$ cat config.mk
export PLATFORM = asap7
export DESIGN_NAME = pc_sequencer
export DESIGN_NICKNAME = d
export VERILOG_FILES = /design/src/rtl/pc_sequencer.sv
export SDC_FILE = /design/constraint.sdc
export NUM_CORES = 1
export LEC_CHECK = 0
export ABC_AREA = 1
export BUFFER_PORTS_ARGS = -buffer_cell BUFx3_ASAP7_75t_R
export CAP_MARGIN = 40
export CORE_UTILIZATION = 35
export CORNER = TC
export CTS_CLUSTER_DIAMETER = 25
export DETAILED_ROUTE_END_ITERATION = 8
export PLACE_DENSITY_LB_ADDON = 0.2
export SYNTH_ARGS = -nofsm -noshare
export SYNTH_HDL_FRONTEND = slang
export SYNTH_SLANG_ARGS = --single-unit
$ cat constraint.sdc
# times in ps, capacitances in fF
create_clock -name SYS_clk -period 405 [get_ports SYS_clk]
set_clock_uncertainty 10 [all_clocks]
set_input_delay 81 -clock SYS_clk [delete_from_list [all_inputs] [get_ports SYS_clk]]
set_output_delay 81 -clock SYS_clk [all_outputs]
set_load 5 [all_outputs]
$ cat src/rtl/pc_sequencer.sv
// Program-counter stage: next-PC selection, exception freeze/EPC capture with resume,
// and a debounced LOAD key that loads the PC from the switches.
module pc_sequencer #(
  parameter int unsigned DEBOUNCE_CYCLES = 16,
  parameter logic [7:0]  PC_RESET        = 8'h00
) (
  input  logic       SYS_clk,
  input  logic       SYS_rst,
  input  logic       PCS_load_n,
  input  logic [7:0] PCS_load_val,
  input  logic       PCS_branch,
  input  logic       PCS_zero,
  input  logic       PCS_jump,
  input  logic [7:0] PCS_br_off,
  input  logic [7:0] PCS_j_off,
  input  logic       PCS_eh_flag,
  input  logic       PCS_resume,
  output logic [7:0] PCS_pc,
  output logic [7:0] PCS_epc,
  output logic       PCS_halted,
  output logic       PCS_load_pulse
);

  localparam int unsigned CW      = $clog2(DEBOUNCE_CYCLES);
  localparam logic [CW-1:0] CNT_MAX = CW'(DEBOUNCE_CYCLES - 1);

  typedef enum logic {RUN = 1'b0, HALT = 1'b1} state_e;

  state_e        state_q;
  logic [7:0]    pc_q, epc_q;
  logic          load_pulse_q;
  logic          sync1_q, sync2_q, deb_q, deb_prev_q;
  logic [CW-1:0] cnt_q;
  logic [7:0]    seq_d, pc_d;
  logic          load_evt;

  // Jump outranks a taken branch; offsets are in words, modulo 256.
  always_comb begin
    seq_d = pc_q + 8'd1;
    pc_d  = seq_d;
    if (PCS_jump)                    pc_d = seq_d + PCS_j_off;
    else if (PCS_branch && PCS_zero) pc_d = seq_d + PCS_br_off;
  end

  // Press is the registered falling edge of the debounced level.
  assign load_evt = deb_prev_q & ~deb_q;

  always_ff @(posedge SYS_clk) begin
    if (SYS_rst) begin
      state_q      <= RUN;
      pc_q         <= PC_RESET;
      epc_q        <= 8'h00;
      load_pulse_q <= 1'b0;
      sync1_q      <= 1'b1;
      sync2_q      <= 1'b1;
      deb_q        <= 1'b1;
      deb_prev_q   <= 1'b1;
      cnt_q        <= '0;
    end else begin
      sync1_q    <= PCS_load_n;
      sync2_q    <= sync1_q;
      deb_prev_q <= deb_q;
      if (sync2_q != deb_q) begin
        if (cnt_q == CNT_MAX) begin
          deb_q <= sync2_q;
          cnt_q <= '0;
        end else begin
          cnt_q <= cnt_q + CW'(1);
        end
      end else begin
        cnt_q <= '0;
      end

      load_pulse_q <= load_evt;
      if (load_evt) begin
        pc_q    <= PCS_load_val;
        state_q <= RUN;
      end else begin
        case (state_q)
          RUN: begin
            if (PCS_eh_flag) begin
              epc_q   <= pc_q;
              state_q <= HALT;
            end else begin
              pc_q <= pc_d;
            end
          end
          HALT: begin
            if (PCS_resume) begin
              pc_q    <= epc_q + 8'd1;
              state_q <= RUN;
            end
          end
          default: state_q <= RUN;
        endcase
      end
    end
  end

  assign PCS_pc         = pc_q;
  assign PCS_epc        = epc_q;
  assign PCS_halted     = (state_q == HALT);
  assign PCS_load_pulse = load_pulse_q;

endmodule

==> metrics.md, run 1 <==
| Metric | Value |
|---|---|
| Clock latency on the worst-skew pair | 53 ps |
| Die area | 143.7 um2 |
| Layout cell share with drive strength beyond 1 | 36.94% |
| Most common flop cell mapped by yosys | DFFHQNx1 |
| Post-synthesis area per instance | 0.1130 um2 |
| Top sig layer | M5 |
| M4 routed WL | 42 um |
| Antenna Nets Post-Route | 0 |
| Inserted Clock Buffers | 3 |
| Crit path required time | 435 ps |
| M2 Routed Length | 308 um |
| First-pass GRT wire length | 1.163 mm |
| Starting Density | 36.16% |
| Clock Root Buffer | BUFx2 |
| I/O Pins | 50 |
| Post-CTS setup buffer count | 0 |
| Critical path class | flip-flop to flip-flop |
| Max Slew Vio Count | 0 |
| Type of origin of the critical path | flip-flop |
| Post-CTS Hold Buffers | 0 |
| DR pass1 iterations | 2 |
| Syn Nets | 345 |
| Maximum vdd drop | 2.224 mV |
| Total power density per cell area | 6248 nW/um2 |
| DR iter-0 viols | 78 |
| Top cells by area, synth | DFFHQNx1, OAI21x1, NAND2x1 |
| R2r setup slk | 20 ps |
| Power after layout | 0.0002591 W |
| CP arrival | 415 ps |
| Rows | 36 |
| Via count | 2556 |
| Post-synth top area share | 21.71% |
| Synth Register Bits | 26 |
| RD Place Congestion | 0.5085 |
| RSZ-0062 raised after global routing | no |
| Status | finished, final reports clean |
| Vias in the first global route | 2566 |
| HP Class | input port to flip-flop |
| Die width | 11.99 um |
| Setup_tns | 0 ps |
| Remaining DRCs | 0 |
| Routed WL | 692 um |
| Die height | 11.99 um |
| Slew HR | 65.05% |
| Clk sink count | 26 |
| Fin crit share | 94.98% |
| DP Wirelength | 605 um |
| DR WL/cell | 1.602 um |
| Final core occ | 42.93% |
| Yosys top cell by area | DFFHQNx1 |
| Largest net degree at the start of global routing | 17 |
| Slew @ Worst Pin | 111.8 ps |
| Async SR Flop Fraction | 0% |
| H-tree level count | 1 |
| Synth cell types | 32 |
| CP Capture Type | flip-flop |
| Longest Clk Path Bufs | 2 |
| Global route total overflow | 0 |
| Final Hold Viols | 0 |
| Max-cap viol count | 0 |
| CTS tree | built |
| Setup violators final | 0 |
| Sequential area share after synthesis | 21.71% |
| Clock transition at path regs | 50 ps |
| Final min period | 384.6 ps |
| Area grow syn2layout | 18.75% |
| All-layer global routing usage | 6.071% |
| Port buffer count | 49 |
| Hold Slack | 30.53 ps |
| Leak | 35.53 nW |
| M3 Routed Length | 321 um |
| Post-layout nets | 397 |
| CTS resizes | 0 |
| Antenna fix cells | 0 |
| Warning count from the yosys run | 1 |
| Core area | 96.58 um2 |
| Critical Path Fanout Max | 6 |
| F_max | 2.600 GHz |
| Cells after synthesis | 309 |
| Netlist Area Pre-Place | 34.92 um2 |
| Vias per cell | 5.917 |
per-layer routing:
layer | global-route usage [%] | vias up
M1 | - | 1083
M2 | 14.68 | 1356
M3 | 11.82 | 94
M4 | 1.765 | 23
M5 | 1.178 | 0
M6 | 0 | 0
M7 | 0 | -
synthesized netlist by cell type, types with 5 or more instances:
cell / count
BUFx2: 7
OA211x2: 9
NOR2x2: 5
AND2x2: 12
NAND2x2: 5
OA21x2: 16
AO21x1: 20
NAND2x1: 33
XOR2x2: 13
AND3x1: 5
AOI21x1: 20
DFFHQNx1: 26
NOR2x1: 17
INVx1: 58
OAI21x1: 28
state kept, by name (all words and copies together), names as in the netlist:
name / flops
cnt_q: 4
sync2_q: 1
PCS_pc: 8
deb_q: 1
PCS_halted: 1
PCS_epc: 8
sync1_q: 1
deb_prev_q: 1
PCS_load_pulse: 1
layout by cell type, fill, tap and decap left out, types with 3 or more instances in the layout:
cell type,Yosys,layout
XOR2x2,13,13
AO22x1,3,3
OA211x2,9,9
AO21x1,20,20
FAx1,4,4
BUFx2,7,3
NAND3x1,3,3
OAI21x1,28,28
XNOR2x2,4,4
NOR2x2,5,5
DFFHQNx1,26,26
AND3x1,5,5
INVx1,58,58
AO32x1,3,3
NAND2x2,5,5
AOI21x1,20,20
MAJx2,4,4
OA21x2,16,16
BUFx3,2,57
NAND2x1,33,33
NOR2x1,17,17
AND2x2,12,12
worst max-delay path, stage by stage (launching register included):
cell,delay (ps)
DFFHQNx1,85
NOR2x2,35
NAND2x2,34
INVx2,17
NOR2x1,21
INVx1,18
FAx1,33
AND2x2,28
OAI21x1,13
AOI21x1,17
OAI21x1,17
OAI21x1,12
AOI21x1,14
OAI21x1,16
cell families after synthesis:
group,Yosys count,synth area share (%)
buffers and inverters,71,10.19
DFF,26,21.71
xor gates and xnor gates,19,8.810
adders and majority gates,8,3.841
and+or+nand+nor,84,23.76
AOI/OAI and AO/OA,101,31.69
cell type report:
cell class | count | area (um2)
fillers | 549 | 55.11
multi-input cells | 212 | 23.78
flip-flops and latches | 26 | 7.582
repair buffers | 57 | 4.986
inverters | 61 | 2.726
well taps | 72 | 2.100
clock buffers | 3 | 0.2187
clock inverters | 1 | 0.07290
power by group:
| group | switching (W) | internal, W |
|---|---|---|
| registers | 0.00000540 | 0.0000829 |
| clock network | 0.0000247 | 0.00000881 |
| logic | 0.0000743 | 0.0000629 |
| total | 0.000104 | 0.000155 |
through the flow:
step	worst slack, ps	cells	instance area (um2)
floorplan	24.25	309	34.92
global placement	25.07	428	41.17
CTS	17.42	432	41.47
global route	1.296	432	41.47
finish	20.35	432	41.47
detailed placement	20.52	428	41.17
worst paths after layout:
kind	from	end	cells past startpoint
max	PCS_pc[2]	PCS_pc[6]	13
min	PCS_load_val[5]	PCS_pc[5]	3
max reg2reg	PCS_pc[2]	PCS_pc[6]	13
min reg2reg	sync1_q	sync2_q	1
Power figures use the tool's default switching activity.
==> run 2, diff against run 1 <==
- CORE_UTILIZATION: 35 -> 57
- clock period: 405 -> 400 ps (I/O delays scaled with it)
==> metrics.md, run 2 (synthesis results as in run 1) <==
| Metric | Value |
|---|---|
| CTS resizes | 0 |
| Post-layout nets | 398 |
| Status | finished, final reports clean |
| Clock transition at path regs | 44 ps |
| Largest net degree at the start of global routing | 17 |
| Antenna Nets Post-Route | 0 |
| Layout cell share with drive strength beyond 1 | 37.12% |
| All-layer global routing usage | 8.041% |
| Inserted Clock Buffers | 3 |
| Final worst-path setup slack | 18.17 ps |
| Post-CTS setup buffer count | 0 |
| Placed Area | 40.79 um2 |
| Die width | 9.826 um |
| CP Buf/Inv Count | 0 |
| Final instance area | 41.13 um2 |
| Vias in the first global route | 2529 |
| CP max-delay cell | DFFHQNx1 |
| RR Endpoint | PCS_pc[7] |
| Starting Density | 59.40% |
| Worst path top cell family by delay | simple AND/OR/NAND/NOR gates |
| HP Class | flip-flop to flip-flop |
| Setup_tns | 0 ps |
| CP Capture Type | flip-flop |
| Area grow syn2layout | 17.79% |
| Via count | 2622 |
| Maximum vdd drop | 2.524 mV |
| Routed WL | 625 um |
| First-pass GRT wire length | 1.045 mm |
| Final Hold Viols | 0 |
| Port buffer count | 49 |
| Slew HR | 66.86% |
| M4 routed WL | 52 um |
| Post-CTS Hold Buffers | 0 |
| Core area | 58.79 um2 |
| DR iter-0 viols | 7 |
| Clock Root Buffer | BUFx2 |
| Die height | 9.826 um |
| Final min period | 381.8 ps |
| Critical path class | flip-flop to flip-flop |
| Crit path required time | 429 ps |
| Clk sink count | 26 |
| Leak | 35.72 nW |
| Slew @ Worst Pin | 106.0 ps |
| Delay of the slowest critical-path stage | 85 ps |
| Vias per cell | 6.288 |
| F_max | 2.619 GHz |
| I/O Pins | 50 |
| Total power density per cell area | 6416 nW/um2 |
| R2r setup slk | 18 ps |
| R2R depth | 13 |
| RD Place Congestion | 0.5450 |
| Setup violators final | 0 |
| Crit. path cell count | 13 |
| Worst R2R Start | PCS_pc[2] |
| Fill cells | 341 |
| Longest Clk Path Bufs | 2 |
| CTS tree | built |
| Max-cap viol count | 0 |
| DP Wirelength | 544.6 um |
| Most frequent cells in the layout | INVx1, BUFx3, NAND2x1, OAI21x1, DFFHQNx1 |
| M2 Routed Length | 250 um |
| DR pass1 iterations | 2 |
| DR WL/cell | 1.499 um |
| Clock latency on the worst-skew pair | 51 ps |
| Critical Path Source | PCS_pc[2] |
| Antenna fix cells | 0 |
| Worst path cell trace | NOR2x2 > NAND2x2 > NOR2x2 > NAND2x2 > NAND2x1 > XNOR2x1 > NOR2x2 > AND2x2 > OAI21x1 > NAND2x1 > AOI21x1 > OAI21x1 > NAND2x2 |
| CP arrival | 411 ps |
| H-tree level count | 1 |
| Rows | 28 |
| Fin crit share | 95.46% |
| Global route total overflow | 0 |
| Critical Path Fanout Max | 6 |
| Die area | 96.55 um2 |
| Crit path to | PCS_pc[7] |
| M3 Routed Length | 297 um |
| Remaining DRCs | 0 |
| RSZ-0062 raised after global routing | no |
| Max Slew Vio Count | 0 |
| Worst slack, placed | 21.73 ps |
| Type of origin of the critical path | flip-flop |
## run 2: cell types whose count changed in the layout (fill, tap and decap cells not counted), sizes merged
cell / delta
BUF: +2
INV: -1
## run 2: how the worst min path moves through the flow
stage	from	endpoint	slack (ps)	cells past startpoint
3_5_place_dp	sync1_q	sync2_q	37	1
3_3_place_gp	sync1_q	sync2_q	36	1
6_report	sync1_q	sync2_q	31	1
2_1_floorplan	sync1_q	sync2_q	36	1
5_1_grt	PCS_load_val[5]	PCS_pc[5]	31	3
4_1_cts	PCS_load_val[5]	PCS_pc[5]	31	3
## run 2: layer usage
metal,up-vias,part of all wire (%),global-route usage (%)
M1,1083,-,-
M2,1377,40,17.80
M4,24,8.3,2.330
M3,138,48,16.75
M5,0,3.8,1.995
M7,-,0,0
M6,0,0,0
## run 2: cell type report
type	instances	area (um2)	area share, %
clock buffers	4	0.3353	0.8153
flip-flops and latches	26	7.582	18.43
repair buffers	58	5.074	12.34
well taps	56	1.633	3.970
multi-input cells	212	23.78	57.82
inverters	61	2.726	6.629
## run 2: power by group
group | total [W] | switching, W | internal (W)
registers | 0.0000888 | 0.00000494 | 0.0000839
clock network | 0.0000357 | 0.0000234 | 0.0000123
logic | 0.000139 | 0.0000754 | 0.0000639
total | 0.000264 | 0.000104 | 0.000160
## run 2: through the flow
step           total power, W  hold WS (ps)  instances  utilization [%]
6_report            0.0002639         31.37        417            69.97
3_3_place_gp        0.0002313         35.89        413            69.39
5_1_grt             0.0002727         30.82        417            69.97
3_5_place_dp        0.0002321         37.23        413            69.39
2_1_floorplan       0.0002072         35.68        309                -
4_1_cts             0.0002649         31.42        417            69.97
## run 2: worst reg2reg max path, delay by kind of cell, from the launching register on
family	cells	stage delay, ps
AND/OR/NAND/NOR	9	201
XOR/XNOR	1	32
flip-flops	1	85
AO/OA/AOI/OAI	3	42
==> run 3, diff against run 2 <==
==> constraint.sdc (replaced) <==
# times in ps, capacitances in fF
create_clock -name SYS_clk -period 400 [get_ports SYS_clk]
set_clock_uncertainty 10 [all_clocks]
set_input_delay 120 -clock SYS_clk [delete_from_list [all_inputs] [get_ports SYS_clk]]
set_output_delay 120 -clock SYS_clk [all_outputs]
set_load 5 [all_outputs]
==> metrics.md, run 3 (synthesis results as in run 1) <==
| Metric | Value |
|---|---|
| Storage cell area | 7.582 um2 |
| Critical Path Source | PCS_pc[1] |
| Setup violators final | 0 |
| Post-layout nets | 399 |
| M2 Use GR | 18.70% |
| Dpl cells | 414 |
| Worst R2R Start | PCS_pc[1] |
| R2r setup slk | 19 ps |
| DR pass1 iterations | 3 |
| Clk sink count | 26 |
| R2R depth | 12 |
| Final instance area | 41.22 um2 |
| Leak | 35.92 nW |
| CP Capture Type | flip-flop |
| Inserted Clock Buffers | 3 |
| Busiest grt layer | M2 |
| Core area | 58.79 um2 |
| CTS resizes | 0 |
| Longest Clk Path Bufs | 2 |
| Rows | 28 |
| Clock latency on the worst-skew pair | 52 ps |
| Clock Root Buffer | BUFx2 |
| Post-CTS setup buffer count | 0 |
| DR WL/cell | 1.543 um |
| Crit path to | PCS_pc[7] |
| Max Slew Vio Count | 0 |
| Fin cells | 418 |
| Layout cell share with drive strength beyond 1 | 37.29% |
| Antenna Nets Post-Route | 0 |
| Clock transition at path regs | 46 ps |
| First-pass GRT wire length | 1.080 mm |
| Vias in the first global route | 2548 |
| Final min period | 380.8 ps |
| Grt M4 use | 2.622% |
| Routed WL | 645 um |
| CTS tree | built |
| Fin crit share | 95.21% |
| Final Hold Viols | 0 |
| Slew @ Worst Pin | 107.7 ps |
| Die height | 9.826 um |
| Vias per cell | 6.328 |
| Antenna fix cells | 0 |
| Post-CTS Hold Buffers | 0 |
| Slew HR | 66.34% |
| DR iter-0 viols | 21 |
| HP Class | flip-flop to flip-flop |
| Most common cell after layout, fill and taps aside | BUFx3 |
| Die area | 96.55 um2 |
| I/O Pins | 50 |
| Area grow syn2layout | 18.04% |
| Total power density per cell area | 6445 nW/um2 |
| Starting Density | 59.40% |
| DP Wirelength | 559.5 um |
| F_max | 2.626 GHz |
| Die width | 9.826 um |
| Status | finished, final reports clean |
| RSZ-0062 raised after global routing | no |
| RD Place Congestion | 0.5549 |
| Port buffer count | 49 |
| Setup_tns | 0 ps |
| H-tree level count | 1 |
| RR Endpoint | PCS_pc[7] |
| Remaining DRCs | 0 |
| GR Layer Usage M3 | 17.20% |
| Maximum vdd drop | 1.856 mV |
| Max-cap viol count | 0 |
| Area of the multi-input gates | 23.78 um2 |
| Type of origin of the critical path | flip-flop |
| Fill cells | 348 |
| Critical Path Fanout Max | 3 |
| Placed Area | 40.88 um2 |
| Largest net degree at the start of global routing | 17 |
| Most frequent cells in the layout | BUFx3, INVx1, NAND2x1, OAI21x1, DFFHQNx1 |
| Global route total overflow | 0 |
| CP arrival | 411 ps |
| Critical path class | flip-flop to flip-flop |
| All-layer global routing usage | 8.378% |
| Via count | 2645 |
| Crit path required time | 430 ps |
## run 3: routing by layer
| layer | vias up | wire [um] |
|---|---|---|
| M5 | 0 | 23 |
| M1 | 1085 | - |
| M7 | - | 0 |
| M4 | 24 | 52 |
| M2 | 1412 | 250 |
| M3 | 124 | 319 |
| M6 | 0 | 0 |
## run 3: final cells by class
type                            instances  share of cell area (%)
Multi-Input combinational cell        212                   57.69
Inverter                               61                   6.615
Clock buffer                            4                  0.8136
Timing Repair Buffer                   59                   12.52
Tap cell                               56                   3.962
Sequential cell                        26                   18.39
## run 3: report_power, final
part           internal [W]  switching [W]
clock             0.0000123      0.0000240
combinational     0.0000644      0.0000759
sequential        0.0000839     0.00000503
total              0.000161       0.000105
## run 3: worst min-delay path by stage
stage / from / endpoint / slack (ps) / cells after the start
floorplan: sync1_q / sync2_q / 36 / 1
global placement: sync1_q / sync2_q / 36 / 1
detailed placement: sync1_q / sync2_q / 37 / 1
CTS: sync1_q / sync2_q / 36 / 1
global route: sync1_q / sync2_q / 39 / 1
finish: sync1_q / sync2_q / 36 / 1
## run 3: through the flow
| step | total power [W] | utilization (%) | setup slack, ps | hold WS, ps |
|---|---|---|---|---|
| after global routing | 0.0002736 | 70.11 | 5.715 | 39.16 |
| after detailed placement | 0.0002331 | 69.54 | -5.082 | 37.10 |
| after CTS | 0.0002658 | 70.11 | 18.17 | 35.74 |
| after global placement | 0.0002321 | 69.54 | -2.239 | 35.87 |
| final | 0.0002656 | 70.11 | 19.18 | 36.38 |
| after floorplan | 0.0002072 | - | 19.25 | 35.68 |
## run 3: worst max-delay path, stage by stage (launching register included)
cell and delay (ps):
DFFHQNx1 65, XOR2x2 42, INVx1 18, FAx1 51, FAx1 46, NOR3x1 25
OAI21x1 17, OAI21x1 18, AND2x2 24, OAI21x1 10, AOI21x1 14, OAI21x1 17
NAND2x2 12
